File: src/rtl/urv_dm_wb_bridge_if.sv
// rtl/urv_dm_wb_bridge_if.sv - Wishbone B4 pipelined bus bundle for the uRV data-memory bridge
interface urv_dm_wb_bridge_if;
    logic        wb_cyc_o;
    logic        wb_stb_o;
    logic        wb_we_o;
    logic [31:0] wb_adr_o;
    logic [31:0] wb_dat_o;
    logic [3:0]  wb_sel_o;
    logic [31:0] wb_dat_i;
    logic        wb_ack_i;
    logic        wb_err_i;
    logic        wb_stall_i;

    modport master (
        output wb_cyc_o, wb_stb_o, wb_we_o, wb_adr_o, wb_dat_o, wb_sel_o,
        input  wb_dat_i, wb_ack_i, wb_err_i, wb_stall_i
    );

    modport slave (
        input  wb_cyc_o, wb_stb_o, wb_we_o, wb_adr_o, wb_dat_o, wb_sel_o,
        output wb_dat_i, wb_ack_i, wb_err_i, wb_stall_i
    );
endinterface

File: src/rtl/urv_dm_wb_bridge.sv
// rtl/urv_dm_wb_bridge.sv - uRV dm_* strobes to single Wishbone B4 pipelined cycles (optional URV_DM_BRIDGE_TIMEOUT_EN)
module urv_dm_wb_bridge #(
    parameter int g_timeout_cycles = 255
) (
    input  logic        clk_i,
    input  logic        rst_i,
    input  logic [31:0] dm_addr_i,
    input  logic [31:0] dm_data_s_i,
    input  logic [3:0]  dm_data_select_i,
    input  logic        dm_load_i,
    input  logic        dm_store_i,
    output logic        dm_ready_o,
    output logic [31:0] dm_data_l_o,
    output logic        dm_load_done_o,
    output logic        dm_store_done_o,
    output logic        dm_bus_err_o,
    urv_dm_wb_bridge_if.master wb
);

    typedef enum logic [1:0] {
        ST_IDLE = 2'd0,
        ST_REQ  = 2'd1,
        ST_WAIT = 2'd2
    } state_t;

    state_t      state_q;
    logic        cyc_q;
    logic        stb_q;
    logic        we_q;
    logic [31:0] adr_q;
    logic [31:0] dat_q;
    logic [3:0]  sel_q;
    logic        ready_q;
    logic [31:0] data_l_q;
    logic        load_done_q;
    logic        store_done_q;
    logic        bus_err_q;

    logic        bus_term;
    logic        tmo_hit;
    logic        end_is_err;

`ifdef URV_DM_BRIDGE_TIMEOUT_EN
    localparam logic [15:0] TMO_LAST = 16'(g_timeout_cycles - 1);
    logic [15:0] tmo_cnt_q;
`endif

    // Termination sources: ack/err only count once stb has been accepted (not stalled).
    always_comb begin
        bus_term = 1'b0;
        tmo_hit  = 1'b0;
        if (state_q == ST_WAIT) begin
            bus_term = wb.wb_ack_i | wb.wb_err_i;
        end else if (state_q == ST_REQ) begin
            bus_term = (wb.wb_ack_i | wb.wb_err_i) & ~wb.wb_stall_i;
        end
`ifdef URV_DM_BRIDGE_TIMEOUT_EN
        if ((state_q != ST_IDLE) && !bus_term && (tmo_cnt_q == TMO_LAST)) begin
            tmo_hit = 1'b1;
        end
`endif
        end_is_err = tmo_hit | wb.wb_err_i;
    end

    // Request FSM with all bus and CPU-side outputs registered.
    always_ff @(posedge clk_i) begin
        if (rst_i) begin
            state_q      <= ST_IDLE;
            cyc_q        <= 1'b0;
            stb_q        <= 1'b0;
            we_q         <= 1'b0;
            adr_q        <= '0;
            dat_q        <= '0;
            sel_q        <= '0;
            ready_q      <= 1'b1;
            data_l_q     <= '0;
            load_done_q  <= 1'b0;
            store_done_q <= 1'b0;
            bus_err_q    <= 1'b0;
`ifdef URV_DM_BRIDGE_TIMEOUT_EN
            tmo_cnt_q    <= '0;
`endif
        end else begin
            load_done_q  <= 1'b0;
            store_done_q <= 1'b0;
            bus_err_q    <= 1'b0;
            case (state_q)
                ST_IDLE: begin
                    if (dm_store_i || dm_load_i) begin
                        // A simultaneous load is dropped: the store takes the slot.
                        adr_q   <= dm_addr_i;
                        dat_q   <= dm_data_s_i;
                        sel_q   <= dm_data_select_i;
                        we_q    <= dm_store_i;
                        cyc_q   <= 1'b1;
                        stb_q   <= 1'b1;
                        ready_q <= 1'b0;
                        state_q <= ST_REQ;
`ifdef URV_DM_BRIDGE_TIMEOUT_EN
                        tmo_cnt_q <= '0;
`endif
                    end
                end
                ST_REQ, ST_WAIT: begin
                    if (bus_term || tmo_hit) begin
                        cyc_q     <= 1'b0;
                        stb_q     <= 1'b0;
                        ready_q   <= 1'b1;
                        state_q   <= ST_IDLE;
                        bus_err_q <= end_is_err;
                        if (we_q) begin
                            store_done_q <= 1'b1;
                        end else begin
                            load_done_q <= 1'b1;
                            data_l_q    <= end_is_err ? 32'h0 : wb.wb_dat_i;
                        end
                    end else if ((state_q == ST_REQ) && !wb.wb_stall_i) begin
                        stb_q   <= 1'b0;
                        state_q <= ST_WAIT;
                    end
`ifdef URV_DM_BRIDGE_TIMEOUT_EN
                    tmo_cnt_q <= tmo_cnt_q + 16'd1;
`endif
                end
                default: begin
                    cyc_q   <= 1'b0;
                    stb_q   <= 1'b0;
                    ready_q <= 1'b1;
                    state_q <= ST_IDLE;
                end
            endcase
        end
    end

    assign dm_ready_o      = ready_q;
    assign dm_data_l_o     = data_l_q;
    assign dm_load_done_o  = load_done_q;
    assign dm_store_done_o = store_done_q;
    assign dm_bus_err_o    = bus_err_q;
    assign wb.wb_cyc_o     = cyc_q;
    assign wb.wb_stb_o     = stb_q;
    assign wb.wb_we_o      = we_q;
    assign wb.wb_adr_o     = adr_q;
    assign wb.wb_dat_o     = dat_q;
    assign wb.wb_sel_o     = sel_q;

endmodule

File: src/flat_wrapper.sv
// flat-port wrapper written by rule: the top's interface ports become plain ports
module urv_dm_wb_bridge_flat 
#(
    parameter int g_timeout_cycles = 255
)
  (clk_i, rst_i, dm_addr_i, dm_data_s_i, dm_data_select_i, dm_load_i, dm_store_i, dm_ready_o, dm_data_l_o, dm_load_done_o, dm_store_done_o, dm_bus_err_o, wb_wb_cyc_o, wb_wb_stb_o, wb_wb_we_o, wb_wb_adr_o, wb_wb_dat_o, wb_wb_sel_o, wb_wb_dat_i, wb_wb_ack_i, wb_wb_err_i, wb_wb_stall_i);
  urv_dm_wb_bridge_if wb_i ();
  input  logic clk_i;
  input  logic rst_i;
  input  logic [31:0] dm_addr_i;
  input  logic [31:0] dm_data_s_i;
  input  logic [3:0] dm_data_select_i;
  input  logic dm_load_i;
  input  logic dm_store_i;
  output logic dm_ready_o;
  output logic [31:0] dm_data_l_o;
  output logic dm_load_done_o;
  output logic dm_store_done_o;
  output logic dm_bus_err_o;
  output wire logic [$bits(wb_i.wb_cyc_o)-1:0] wb_wb_cyc_o;
  output wire logic [$bits(wb_i.wb_stb_o)-1:0] wb_wb_stb_o;
  output wire logic [$bits(wb_i.wb_we_o)-1:0] wb_wb_we_o;
  output wire logic [$bits(wb_i.wb_adr_o)-1:0] wb_wb_adr_o;
  output wire logic [$bits(wb_i.wb_dat_o)-1:0] wb_wb_dat_o;
  output wire logic [$bits(wb_i.wb_sel_o)-1:0] wb_wb_sel_o;
  input wire logic [$bits(wb_i.wb_dat_i)-1:0] wb_wb_dat_i;
  input wire logic [$bits(wb_i.wb_ack_i)-1:0] wb_wb_ack_i;
  input wire logic [$bits(wb_i.wb_err_i)-1:0] wb_wb_err_i;
  input wire logic [$bits(wb_i.wb_stall_i)-1:0] wb_wb_stall_i;
  assign wb_wb_cyc_o = wb_i.wb_cyc_o;
  assign wb_wb_stb_o = wb_i.wb_stb_o;
  assign wb_wb_we_o = wb_i.wb_we_o;
  assign wb_wb_adr_o = wb_i.wb_adr_o;
  assign wb_wb_dat_o = wb_i.wb_dat_o;
  assign wb_wb_sel_o = wb_i.wb_sel_o;
  assign wb_i.wb_dat_i = wb_wb_dat_i;
  assign wb_i.wb_ack_i = wb_wb_ack_i;
  assign wb_i.wb_err_i = wb_wb_err_i;
  assign wb_i.wb_stall_i = wb_wb_stall_i;
  urv_dm_wb_bridge #(.g_timeout_cycles(g_timeout_cycles)) u_core (.clk_i(clk_i), .rst_i(rst_i), .dm_addr_i(dm_addr_i), .dm_data_s_i(dm_data_s_i), .dm_data_select_i(dm_data_select_i), .dm_load_i(dm_load_i), .dm_store_i(dm_store_i), .dm_ready_o(dm_ready_o), .dm_data_l_o(dm_data_l_o), .dm_load_done_o(dm_load_done_o), .dm_store_done_o(dm_store_done_o), .dm_bus_err_o(dm_bus_err_o), .wb(wb_i));
endmodule
File: config.mk
export PLATFORM = ihp-sg13g2
export DESIGN_NAME = urv_dm_wb_bridge_flat
export DESIGN_NICKNAME = d
export VERILOG_FILES = /design/src/rtl/urv_dm_wb_bridge_if.sv /design/src/rtl/urv_dm_wb_bridge.sv /design/src/flat_wrapper.sv
export SDC_FILE = /design/constraint.sdc
export NUM_CORES = 1
export LEC_CHECK = 0
export BUFFER_PORTS_ARGS = -buffer_cell sg13g2_buf_2
export CAP_MARGIN = 15
export CORE_MARGIN = 24
export CORE_UTILIZATION = 49
export CTS_CLUSTER_SIZE = 7
export DETAILED_ROUTE_END_ITERATION = 10
export PLACE_DENSITY = 0.88
export SLEW_MARGIN = 25
export SYNTH_ARGS = -nofsm -noshare
export SYNTH_HDL_FRONTEND = slang
export SYNTH_SLANG_ARGS = --single-unit
File: constraint.sdc
create_clock -name clk_i -period 1.1 [get_ports clk_i]
set_input_delay 0.11 -clock clk_i [delete_from_list [all_inputs] [get_ports clk_i]]
set_output_delay 0.11 -clock clk_i [all_outputs]
set_load 0.03 [all_outputs]
==> tab_implementation.tex, run 1 <==
\begin{tabular}{lr}
\hline
Metric & Value \\
\hline
\multicolumn{2}{l}{\textbf{Critical path}} \\
\quad Endpoint type of the worst setup path & flop \\
\quad Worst reg2reg path startpoint & u\_core.state\_q[1] \\
\quad Max stage delay on crit path & 190 ps \\
\quad Register-to-register setup slack & -4 ps \\
\quad Type of the setup path with the least slack & flop to flop \\
\quad CP cell instances & buf\_1, nor2b\_2, buf\_1, a21oi\_2, buf\_8, o21ai\_1, a21oi\_1 \\
\quad Register-to-Register Path Depth & 7 \\
\quad Reg2reg end & u\_core.dm\_data\_l\_o[10] \\
\quad Element type at the critical path start & flop \\
\quad Highest net fanout along the worst path & 8 \\
\quad Critical path data arrival time & 1300 ps \\
\quad Slowest stage cell, crit path & sg13g2\_dfrbpq\_2 \\
\quad Required time of the worst setup path & 1290 ps \\
\quad Most prevalent standard cell on the critical path & sg13g2\_buf\_1 \\
\multicolumn{2}{l}{\textbf{CTS}} \\
\quad Skew-Pair Late Insertion Delay & 330 ps \\
\quad Sinks on the clock net & 108 \\
\quad H-tree depth & 4 \\
\quad Clk slew on worst S/H paths & 40 ps \\
\quad Clock tree from TritonCTS & done \\
\quad CTS root buf & sg13g2\_buf\_4 \\
\quad Number of clock buffers inserted by TritonCTS & 17 \\
\quad Buffer levels on the longest clock path & 2 \\
\multicolumn{2}{l}{\textbf{GRT}} \\
\quad Largest net degree at the start of global routing & 17 \\
\quad Overflow left after global routing & 0 \\
\quad Global-route wire length before repair & 40.70 mm \\
\quad Overall routing resource usage & 11.07\% \\
\quad Number of antenna violations at the first check in global routing & 0 \\
\quad Via count of the first global-routing pass & 5289 \\
\multicolumn{2}{l}{\textbf{STA}} \\
\quad Maximum clock rate & 905.9 MHz \\
\quad Slew Limit Headroom & 91.82\% \\
\quad Number of hold violations in the final report & 0 \\
\quad Minimum period implied by the final worst setup slack & 1104 ps \\
\quad Max-slew violations & 0 \\
\quad Max-fanout violation count & 1 \\
\quad Setup tns final & -3.857 ps \\
\quad Ratio of final minimum period to clock period & 100.4\% \\
\quad Layout Skew & 4.286 ps \\
\quad Setup violators final & 1 \\
\quad Transition time of the tightest slew-check pin & 205.2 ps \\
\quad Setup repair after global routing missed its margin & true \\
\quad Worst Slack Setup Final & -3.857 ps \\
\multicolumn{2}{l}{\textbf{Outcome}} \\
\quad Result of the run & complete, but fails checks \\
\quad Failing checks & fanout limit, setup timing \\
\multicolumn{2}{l}{\textbf{Floorplanning}} \\
\quad Number of rows in the core area & 34 \\
\quad Y dimension of the die & 180.7 µm \\
\quad Std-Cell Core Area & 0.01703 mm² \\
\quad Die footprint & 0.03264 mm² \\
\quad Ports placed on the boundary & 214 \\
\quad Starting density of the core & 50.65\% \\
\quad Die Wd & 180.7 µm \\
\quad Tap Count & 0 \\
\multicolumn{2}{l}{\textbf{Final layout}} \\
\quad Area growth syn-to-layout & 60.97\% \\
\quad Final core utilization & 81.53\% \\
\quad Fraction of layout cells with a size suffix above 1 & 28.98\% \\
\quad Number of diodes & 0 \\
\quad Post-route non-filler standard cell count & 973 \\
\quad Nets@finish & 1078 \\
\multicolumn{2}{l}{\textbf{Logic synthesis}} \\
\quad Syn avg cell area & 17.67 µm² \\
\quad Share of the synthesized area in the top cell type & 61.35\% \\
\quad Cell types with the largest area share after synthesis & sg13g2\_dfrbpq\_1 61\%, sg13g2\_nand2\_1 12\%, sg13g2\_a21oi\_1 10\% \\
\quad Most numerous cell in the Yosys netlist & sg13g2\_nand2\_1 \\
\quad Flip-flop and latch count after synthesis & 108 \\
\quad Dominant cell type by area after synthesis & sg13g2\_dfrbpq\_1 \\
\quad Library cells used by synthesis & 24 \\
\quad Part of the Yosys area used for sequential elements & 61.35\% \\
\quad Leading cell types by count after synthesis & 139 x sg13g2\_nand2\_1, 108 x sg13g2\_dfrbpq\_1, 97 x sg13g2\_a21oi\_1, 33 x sg13g2\_o21ai\_1, 32 x sg13g2\_nand4\_1 \\
\quad Post-Syn Area & 0.008624 mm² \\
\quad Synth warnings & 1 \\
\quad Ys flop type & sg13g2\_dfrbpq\_1 \\
\quad Number of standard cells after synthesis & 488 \\
\multicolumn{2}{l}{\textbf{Power and ir drop}} \\
\quad Leakage & 325.2 nW \\
\quad Power per unit of standard cell area & 660.2 mW/mm² \\
\quad Largest voltage drop on the vdd net & 17.56 mV \\
\multicolumn{2}{l}{\textbf{Routing}} \\
\quad Number of routed nets with antenna violations & 0 \\
\quad DRT Pass-1 Iters & 5 \\
\quad Starting DRC count in detailed routing & 491 \\
\quad Drt drc & 0 \\
\quad Mean number of vias per cell & 5.560 \\
\quad Via total after detailed routing & 5410 \\
\quad Final routed wire length divided by cell count & 28.91 µm \\
\quad Wirelength, routed & 28.13 mm \\
\multicolumn{2}{l}{\textbf{Run}} \\
\quad Maxcap violations & 0 \\
\multicolumn{2}{l}{\textbf{Min path}} \\
\quad Min-Delay Startpoint & dm\_store\_i \\
\quad Class of the tightest hold or removal check & input pin to flop \\
\quad Hold Path Depth & 3 \\
\quad Endpoint, Worst Hold & u\_core.wb.wb\_we\_o \\
\multicolumn{2}{l}{\textbf{Place}} \\
\quad Detailed-placement wirelength estimate & 19.61 mm \\
\quad Placed cell count & 841 \\
\quad Placer Congestion & 0.5971 \\
\quad Buffers on Ports & 213 \\
\hline
\end{tabular}
[metal layers]
| layer | vias to the layer above | global-route usage [%] | wire [µm] |
|---|---|---|---|
| Metal1 | 2603 | - | - |
| Metal2 | 2503 | 32.10 | 15970 |
| Metal3 | 304 | 13.77 | 9934 |
| Metal4 | 0 | 0.6629 | 2226 |
| Metal5 | - | 0 | 0 |
[per-stage QoR]
| stage | power [W] | worst slack (ps) | area (µm²) | hold WS (ps) |
|---|---|---|---|---|
| 2_1_floorplan | 0.006337 | 41.91 | 9400 | 210.6 |
| 3_3_place_gp | 0.006791 | 38.03 | 11610 | 277.6 |
| 3_5_place_dp | 0.006841 | -45.73 | 11610 | 282.8 |
| 4_1_cts | 0.009102 | 2.660 | 13680 | 3.998 |
| 5_1_grt | 0.009457 | -50.92 | 13880 | 3.670 |
| 6_report | 0.009165 | -3.857 | 13880 | 16.93 |
[timing repair]
item | in CTS | in global routing
gates resized for setup | 8 | 23
endpoints found under the setup margin | 51 | 63
setup buffers | 0 | 11
endpoints found under the hold margin | 100 | 1
hold buffers | 100 | 1
pin swaps | 3 | 9
[cells in the final DEF (no fill, tap or decap), types with 4 or more instances in the layout]
master	netlist	layout
sg13g2_buf_2	18	227
sg13g2_nand2_1	139	133
sg13g2_tiehi	1	108
sg13g2_dfrbpq_1	108	106
sg13g2_dlygate4sd3_1	0	101
sg13g2_a21oi_1	97	93
sg13g2_buf_1	16	53
sg13g2_o21ai_1	33	33
sg13g2_nand4_1	32	32
sg13g2_buf_8	6	28
sg13g2_nand2b_1	8	8
sg13g2_inv_1	4	8
sg13g2_buf_4	3	8
sg13g2_nor2_1	6	6
sg13g2_nand2_2	0	6
sg13g2_a21oi_2	0	4
[final cells by class]
| class | count | area [µm²] |
|---|---|---|
| fillers | 618 | 3144 |
| clock inverters | 4 | 21.77 |
| multi-input cells | 332 | 2890 |
| repair buffers | 400 | 4478 |
| tie cells | 108 | 783.8 |
| clock buffers | 17 | 391.9 |
| flip-flops and latches | 108 | 5294 |
| inverters | 4 | 21.77 |
[cells by family (layout without fill, tap and decap cells)]
family | Yosys count | after routing | share of synthesized area (%)
simple gates | 197 | 197 | 18.47
compound gates | 135 | 135 | 14.45
other cells | 1 | 108 | 0.08416
buf+inv | 47 | 425 | 5.639
flops | 108 | 108 | 61.35
[where the power goes]
group          switching, W  internal [W]
sequential        0.0000822       0.00558
combinational      0.000803      0.000659
clock              0.000934       0.00111
[worst max-delay path: cells and delay by family (launching register included)]
kind | cells | cell delay [ps]
flops | 1 | 190
simple gates | 1 | 90
buf+inv | 3 | 300
compound gates | 3 | 410
[state kept, by name, indices dropped and copies added, names as in the netlist]
| signal | flops |
|---|---|
| u_core.dm_ready_o | 1 |
| u_core.dm_data_l_o | 32 |
| u_core.dm_store_done_o | 1 |
| u_core.dm_bus_err_o | 1 |
| u_core.wb.wb_dat_o | 32 |
| u_core.wb.wb_sel_o | 4 |
| u_core.wb.wb_adr_o | 32 |
| u_core.wb.wb_cyc_o | 1 |
| u_core.wb.wb_we_o | 1 |
| u_core.state_q | 2 |
| u_core.dm_load_done_o | 1 |
[worst max-delay path by stage]
| stage | slack (ps) | from | cells past startpoint | end |
|---|---|---|---|---|
| after floorplan | 40 | u_core.state_q[0] | 6 | u_core.dm_data_l_o[22] |
| after global placement | 40 | u_core.state_q[1] | 8 | u_core.wb.wb_adr_o[18] |
| after detailed placement | -50 | u_core.state_q[0] | 8 | u_core.wb.wb_adr_o[26] |
| after CTS | 3 | u_core.state_q[0] | 6 | u_core.dm_data_l_o[30] |
| after global routing | -50 | u_core.state_q[1] | 7 | u_core.dm_data_l_o[14] |
| final | -4 | u_core.state_q[1] | 7 | u_core.dm_data_l_o[10] |
Power figures use the tool's default switching activity.
==> inputs of run 2 (changes only) <==
Settings changed: CELL_PAD_IN_SITES_DETAIL_PLACEMENT from default to 0, CELL_PAD_IN_SITES_GLOBAL_PLACEMENT from default to 1, CORE_UTILIZATION 49 to 38.
==> tab_implementation.tex, run 2 (synthesis results as in run 1) <==
\begin{tabular}{lr}
\hline
Metric & Value \\
\hline
\multicolumn{2}{l}{\textbf{Outcome}} \\
\quad Result of the run & complete, but fails checks \\
\quad Failing checks & fanout limit \\
\multicolumn{2}{l}{\textbf{Place}} \\
\quad Placed Area & 0.01155 mm² \\
\quad Buffers on Ports & 213 \\
\quad Detailed-placement wirelength estimate & 19.34 mm \\
\quad Setup slack at placement & -7.866 ps \\
\quad Placer Congestion & 0.5814 \\
\multicolumn{2}{l}{\textbf{GRT}} \\
\quad Overall routing resource usage & 8.603\% \\
\quad Overflow left after global routing & 0 \\
\quad Global-route wire length before repair & 37.93 mm \\
\quad Number of antenna violations at the first check in global routing & 0 \\
\quad Largest net degree at the start of global routing & 17 \\
\quad Via count of the first global-routing pass & 5199 \\
\multicolumn{2}{l}{\textbf{CTS}} \\
\quad H-tree depth & 4 \\
\quad Number of clock buffers inserted by TritonCTS & 17 \\
\quad Clock tree from TritonCTS & done \\
\quad CTS root buf & sg13g2\_buf\_8 \\
\quad Sinks on the clock net & 108 \\
\quad Clk slew on worst S/H paths & 30 ps \\
\quad Buffer levels on the longest clock path & 2 \\
\quad Skew-Pair Late Insertion Delay & 300 ps \\
\multicolumn{2}{l}{\textbf{Critical path}} \\
\quad Max stage delay on crit path & 220 ps \\
\quad Register-to-register setup slack & 50 ps \\
\quad CP cell instances & nor2b\_2, a21o\_2, buf\_2, nand4\_1, a21oi\_1 \\
\quad Worst reg2reg path startpoint & u\_core.state\_q[0] \\
\quad Element type at the critical path start & flop \\
\quad Reg2reg end & u\_core.dm\_data\_l\_o[1] \\
\quad Required time of the worst setup path & 1270 ps \\
\quad Critical path data arrival time & 1210 ps \\
\quad Highest net fanout along the worst path & 7 \\
\quad Slowest stage cell, crit path & sg13g2\_dfrbpq\_2 \\
\quad Largest delay share family, worst path & compound AO/OA/AOI/OAI gates \\
\quad Endpoint type of the worst setup path & flop \\
\quad Crit path buffers/inverters & 1 \\
\quad Register-to-Register Path Depth & 5 \\
\quad Type of the setup path with the least slack & flop to flop \\
\multicolumn{2}{l}{\textbf{Routing}} \\
\quad Metal2 routed wirelength after detailed routing & 14.53 mm \\
\quad Max Used Layer & Metal4 \\
\quad DRT Pass-1 Iters & 4 \\
\quad Wirelength, routed & 25.44 mm \\
\quad Amount of wire on Metal3 after detailed routing & 10.17 mm \\
\quad Number of routed nets with antenna violations & 0 \\
\quad Drt drc & 0 \\
\quad Via total after detailed routing & 4952 \\
\quad Final routed wire length divided by cell count & 26.49 µm \\
\quad Routed wl Metal4 & 741 µm \\
\quad Mean number of vias per cell & 5.158 \\
\quad Starting DRC count in detailed routing & 328 \\
\multicolumn{2}{l}{\textbf{STA}} \\
\quad Layout Skew & 2.522 ps \\
\quad Minimum period implied by the final worst setup slack & 1047 ps \\
\quad Setup violators final & 0 \\
\quad Max-fanout violation count & 1 \\
\quad Hold\_ws & 15.55 ps \\
\quad Setup repair after global routing missed its margin & true \\
\quad Maximum clock rate & 955.1 MHz \\
\quad Max-slew violations & 0 \\
\quad Transition time of the tightest slew-check pin & 209.1 ps \\
\quad Ratio of final minimum period to clock period & 95.18\% \\
\quad Slew Limit Headroom & 91.66\% \\
\quad Number of hold violations in the final report & 0 \\
\quad Worst Slack Setup Final & 53.03 ps \\
\multicolumn{2}{l}{\textbf{Final layout}} \\
\quad Number of diodes & 0 \\
\quad Commonest non-fill, non-tap cell in the layout & sg13g2\_buf\_2 \\
\quad Design area & 0.01393 mm² \\
\quad Area growth syn-to-layout & 61.54\% \\
\quad Nets@finish & 1065 \\
\quad Fraction of layout cells with a size suffix above 1 & 27.71\% \\
\quad Most frequent cells in the layout & 231 x sg13g2\_buf\_2, 139 x sg13g2\_nand2\_1, 108 x sg13g2\_tiehi \\
\multicolumn{2}{l}{\textbf{Min path}} \\
\quad Endpoint, Worst Hold & u\_core.dm\_data\_l\_o[3] \\
\quad Hold Path Depth & 3 \\
\quad Class of the tightest hold or removal check & input pin to flop \\
\quad Min-Delay Startpoint & wb\_wb\_dat\_i[3] \\
\multicolumn{2}{l}{\textbf{Power and ir drop}} \\
\quad Seq pwr share & 54.9\% \\
\quad Portion of total power attributed to combinational logic & 13.1\% \\
\quad Power per unit of standard cell area & 741.4 mW/mm² \\
\quad Leakage & 623.3 nW \\
\quad Internal & 0.008384 W \\
\quad Post-route total power & 0.01033 W \\
\quad Net switching power figure & 0.001943 W \\
\quad Switching fraction of total power & 18.82\% \\
\quad Largest voltage drop on the vdd net & 7.167 mV \\
\quad Clock share of power & 32.0\% \\
\multicolumn{2}{l}{\textbf{Run}} \\
\quad Maxcap violations & 0 \\
\multicolumn{2}{l}{\textbf{Floorplanning}} \\
\quad Die footprint & 0.03946 mm² \\
\quad Starting density of the core & 38.94\% \\
\quad Tap Count & 0 \\
\quad Ports placed on the boundary & 214 \\
\quad Y dimension of the die & 198.6 µm \\
\quad Std-Cell Core Area & 0.02215 mm² \\
\quad Number of rows in the core area & 39 \\
\quad Die Wd & 198.6 µm \\
\hline
\end{tabular}
==> run 2: area by class of cell <==
class | instances | area [µm²]
fill | 1118 | 8217
sequential | 108 | 5293
timing repair buffer | 387 | 4209
multi-input combinational | 332 | 2852
tie | 108 | 783.8
clock buffer | 17 | 749.3
clock inverter | 4 | 21.77
inverter | 4 | 21.77
==> run 2: how the worst max path moves through the flow <==
stage / slack, ps / cells past startpoint / to / start
finish: 50 / 5 / u_core.dm_data_l_o[1] / u_core.state_q[0]
global route: -6 / 5 / u_core.dm_data_l_o[1] / u_core.state_q[0]
CTS: 2 / 5 / u_core.dm_data_l_o[4] / u_core.state_q[0]
detailed placement: -8 / 7 / u_core.wb.wb_dat_o[29] / u_core.state_q[0]
global placement: 30 / 7 / u_core.wb.wb_dat_o[22] / u_core.state_q[1]
floorplan: 40 / 6 / u_core.dm_data_l_o[22] / u_core.state_q[0]
==> run 2: repair_timing <==
item / in CTS / in global routing
pin swaps: 0 / 3
hold endpoints to repair: 94 / 2
endpoints found under the setup margin: 8 / 81
resized for setup: 1 / 8
setup buffers: 0 / 2
hold buffers: 94 / 2
==> run 2: through the flow <==
stage / cells / TNS [ps] / util, %
floorplan: 595 / 0 / -
global placement: 841 / 0 / 52.15
detailed placement: 841 / -13.60 / 52.15
finish: 960 / 0 / 62.90
CTS: 956 / 0 / 62.57
global route: 960 / -9.912 / 62.90
==> run 2: tightest hold or removal path, cell delays in order <==
cell,delay [ps]
sg13g2_buf_2,60
sg13g2_nand4_1,50
sg13g2_a21oi_1,60
==> run 2: power groups by stage <==
stage	Combinational [W]	Sequential [W]	Clock [W]
global route	0.00147	0.00568	0.00353
finish	0.00136	0.00567	0.00330
detailed placement	0.00112	0.00571	0
global placement	0.00110	0.00570	0
CTS	0.00133	0.00567	0.00337
floorplan	0.000436	0.00590	0
==> run 2: routing by layer <==
layer	up-vias	global-route usage, %
Metal1	2589	-
Metal2	2249	23.31
Metal3	114	12.21
Metal4	0	0.1695
Metal5	-	0
==> inputs of run 3 (changes only) <==
Settings changed: ABC_AREA from default to 1, CORE_UTILIZATION 38 to 39.
==> tab_implementation.tex, run 3 <==
\begin{tabular}{lr}
\hline
Metric & Value \\
\hline
\multicolumn{2}{l}{\textbf{Routing}} \\
\quad Drt drc & 0 \\
\quad Mean number of vias per cell & 5.062 \\
\quad Amount of wire on Metal3 after detailed routing & 11.63 mm \\
\quad Metal2 routed wirelength after detailed routing & 14.21 mm \\
\quad Wirelength, routed & 26.36 mm \\
\quad Final routed wire length divided by cell count & 27.78 µm \\
\quad Starting DRC count in detailed routing & 165 \\
\quad Via total after detailed routing & 4804 \\
\quad Number of routed nets with antenna violations & 0 \\
\quad Routed wl Metal4 & 514 µm \\
\quad DRT Pass-1 Iters & 4 \\
\multicolumn{2}{l}{\textbf{STA}} \\
\quad Minimum period implied by the final worst setup slack & 1131 ps \\
\quad Setup violators final & 4 \\
\quad Worst Slack Setup Final & -30.56 ps \\
\quad Number of hold violations in the final report & 0 \\
\quad Max-slew violations & 0 \\
\quad Maximum clock rate & 884.5 MHz \\
\quad Layout Skew & 3.331 ps \\
\quad Slew Limit Headroom & 90.39\% \\
\quad Transition time of the tightest slew-check pin & 240.9 ps \\
\quad Ratio of final minimum period to clock period & 102.8\% \\
\quad Max-fanout violation count & 1 \\
\quad Setup repair after global routing missed its margin & true \\
\multicolumn{2}{l}{\textbf{Final layout}} \\
\quad Nets@finish & 1054 \\
\quad Number of diodes & 0 \\
\quad Fraction of layout cells with a size suffix above 1 & 38.46\% \\
\quad Sequential cell area & 0.005294 mm² \\
\quad Final core utilization & 65.53\% \\
\quad Area of the multi-input gates & 0.002756 mm² \\
\quad Commonest non-fill, non-tap cell in the layout & sg13g2\_buf\_2 \\
\quad Area growth syn-to-layout & 62.92\% \\
\quad Most frequent cells in the layout & 222 x sg13g2\_buf\_2, 108 x sg13g2\_tiehi, 106 x sg13g2\_dfrbpq\_1 \\
\quad Number of fillers in the final layout & 1026 \\
\quad Post-route non-filler standard cell count & 949 \\
\multicolumn{2}{l}{\textbf{Outcome}} \\
\quad Result of the run & complete, but fails checks \\
\quad Failing checks & fanout limit, setup timing \\
\multicolumn{2}{l}{\textbf{Critical path}} \\
\quad Required time of the worst setup path & 1240 ps \\
\quad Highest net fanout along the worst path & 8 \\
\quad Type of the setup path with the least slack & input pin to flop \\
\quad Element type at the critical path start & input pin \\
\quad CP startpoint & rst\_i \\
\quad Register-to-Register Path Depth & 8 \\
\quad Endpoint type of the worst setup path & flop \\
\quad Capture point of the critical path & u\_core.wb.wb\_dat\_o[12] \\
\quad Register-to-register setup slack & -10 ps \\
\quad Critical path data arrival time & 1280 ps \\
\quad Reg2reg end & u\_core.dm\_data\_l\_o[23] \\
\quad Worst reg2reg path startpoint & u\_core.state\_q[1] \\
\multicolumn{2}{l}{\textbf{Min path}} \\
\quad Min-Delay Startpoint & wb\_wb\_dat\_i[15] \\
\quad Class of the tightest hold or removal check & input pin to flop \\
\multicolumn{2}{l}{\textbf{Place}} \\
\quad Buffers on Ports & 213 \\
\quad Detailed-placement wirelength estimate & 18.71 mm \\
\quad Placer Congestion & 0.6109 \\
\quad Placed cell count & 834 \\
\multicolumn{2}{l}{\textbf{Logic synthesis}} \\
\quad Flip-flop and latch count after synthesis & 108 \\
\quad Multiplexer share of the synthesized area & 0\% \\
\quad Synthesized-area fraction occupied by xor and xnor cells & 0.1619\% \\
\quad Library cells used by synthesis & 21 \\
\quad Share of the synthesized area in the top cell type & 59.02\% \\
\quad Fraction of the mapped netlist area in compound gates & 17.41\% \\
\quad Dominant cell type by area after synthesis & sg13g2\_dfrbpq\_1 \\
\quad Most numerous cell in the Yosys netlist & sg13g2\_dfrbpq\_1 \\
\quad Leading cell types by count after synthesis & 108 x sg13g2\_dfrbpq\_1, 104 x sg13g2\_a21oi\_1, 75 x sg13g2\_inv\_1, 68 x sg13g2\_o21ai\_1, 32 x sg13g2\_nor2\_2 \\
\quad Part of the Yosys area used for sequential elements & 59.02\% \\
\quad Syn avg cell area & 18.56 µm² \\
\quad Synth warnings & 1 \\
\quad Dominant combinational cell family by area after synthesis & compound AO/OA/AOI/OAI gates \\
\quad Number of standard cells after synthesis & 483 \\
\quad Post-Syn Area & 0.008965 mm² \\
\quad Ys flop type & sg13g2\_dfrbpq\_1 \\
\quad Simple-gate area share of the yosys netlist & 11.64\% \\
\quad Cell types with the largest area share after synthesis & sg13g2\_dfrbpq\_1 59\%, sg13g2\_a21oi\_1 11\%, sg13g2\_o21ai\_1 6.9\% \\
\multicolumn{2}{l}{\textbf{Floorplanning}} \\
\quad Die footprint & 0.03985 mm² \\
\quad Std-Cell Core Area & 0.02229 mm² \\
\quad Die Wd & 199.6 µm \\
\quad Number of rows in the core area & 39 \\
\quad Tap Count & 0 \\
\quad Starting density of the core & 40.22\% \\
\quad Y dimension of the die & 199.6 µm \\
\quad Ports placed on the boundary & 214 \\
\multicolumn{2}{l}{\textbf{Power and ir drop}} \\
\quad Post-route total power & 0.01109 W \\
\quad Power per unit of standard cell area & 759.1 mW/mm² \\
\quad Leakage & 625.6 nW \\
\quad Largest voltage drop on the vdd net & 15.47 mV \\
\multicolumn{2}{l}{\textbf{CTS}} \\
\quad Clock tree from TritonCTS & done \\
\quad H-tree depth & 4 \\
\quad Sinks on the clock net & 108 \\
\quad Number of clock buffers inserted by TritonCTS & 17 \\
\quad Clk slew on worst S/H paths & 30 ps \\
\quad Skew-Pair Late Insertion Delay & 300 ps \\
\quad CTS root buf & sg13g2\_buf\_8 \\
\quad Buffer levels on the longest clock path & 2 \\
\multicolumn{2}{l}{\textbf{GRT}} \\
\quad Global-route wire length before repair & 36.81 mm \\
\quad Number of antenna violations at the first check in global routing & 0 \\
\quad Overflow left after global routing & 0 \\
\quad Via count of the first global-routing pass & 4997 \\
\quad Overall routing resource usage & 8.328\% \\
\quad Largest net degree at the start of global routing & 17 \\
\multicolumn{2}{l}{\textbf{Run}} \\
\quad Maxcap violations & 0 \\
\hline
\end{tabular}
==> run 3: report_power, final <==
group          internal [W]  switching, W  total (W)
Clock               0.00219       0.00113    0.00332
Sequential          0.00574      0.000137    0.00587
Combinational      0.000884       0.00101    0.00190
Total               0.00881       0.00228     0.0111
==> run 3: metal layers <==
metal / GRT usage [%] / share of wire [%]
Metal2: 20.67 / 54
Metal3: 13.41 / 44
Metal4: 0 / 1.9
Metal5: 0 / 0
==> run 3: how the worst min path moves through the flow <==
stage                                        end  slack, ps  depth (start not counted)
after CTS                 u_core.dm_data_l_o[26]        0.7                          3
after floorplan           u_core.wb.wb_dat_o[10]        210                          2
after global routing      u_core.dm_data_l_o[15]          3                          3
after detailed placement   u_core.wb.wb_dat_o[3]        280                          3
final                     u_core.dm_data_l_o[15]         20                          3
after global placement    u_core.wb.wb_adr_o[29]        270                          3
==> run 3: stage by stage <==
stage	setup slack, ps	hold slack (ps)	cell area [µm²]	TNS [ps]
after floorplan	77.27	209.5	9742	0
after global placement	43.45	274.1	11850	0
after detailed placement	-108.8	276.6	11860	-724.8
after CTS	-13.50	0.7102	13860	-55.80
after global routing	-130.6	2.678	14610	-1644
final	-30.56	15.21	14610	-59.43
==> run 3: logic make-up after synthesis <==
| kind of cell | after synthesis |
|---|---|
| AO/OA/AOI/OAI | 172 |
| buffers and inverters | 113 |
| flip-flops | 108 |
| AND/OR/NAND/NOR | 88 |
| XOR/XNOR | 1 |
| other | 1 |
==> run 3: worst max-delay path, stage by stage <==
cell and delay, ps:
sg13g2_dlygate4sd3_1 370, sg13g2_buf_2 120, sg13g2_inv_1 80, sg13g2_buf_8 100, sg13g2_buf_1 80, sg13g2_buf_1 180
sg13g2_o21ai_1 80, sg13g2_a21oi_1 150
==> run 3: layout make-up <==
class	instances	area share [%]
clock buffers	17	5.130
clock inverters	4	0.1491
inverters	77	3.130
multi-input cells	261	18.87
flip-flops and latches	108	36.25
tie cells	108	5.366
repair buffers	374	31.11
==> run 3: what timing repair did <==
item,4_1_cts,5_1_grt
hold buffers,72,10
pin swaps,0,30
resized for setup,6,61
setup endpoints to repair,31,63
setup buffers,2,10
hold endpoints to repair,72,10
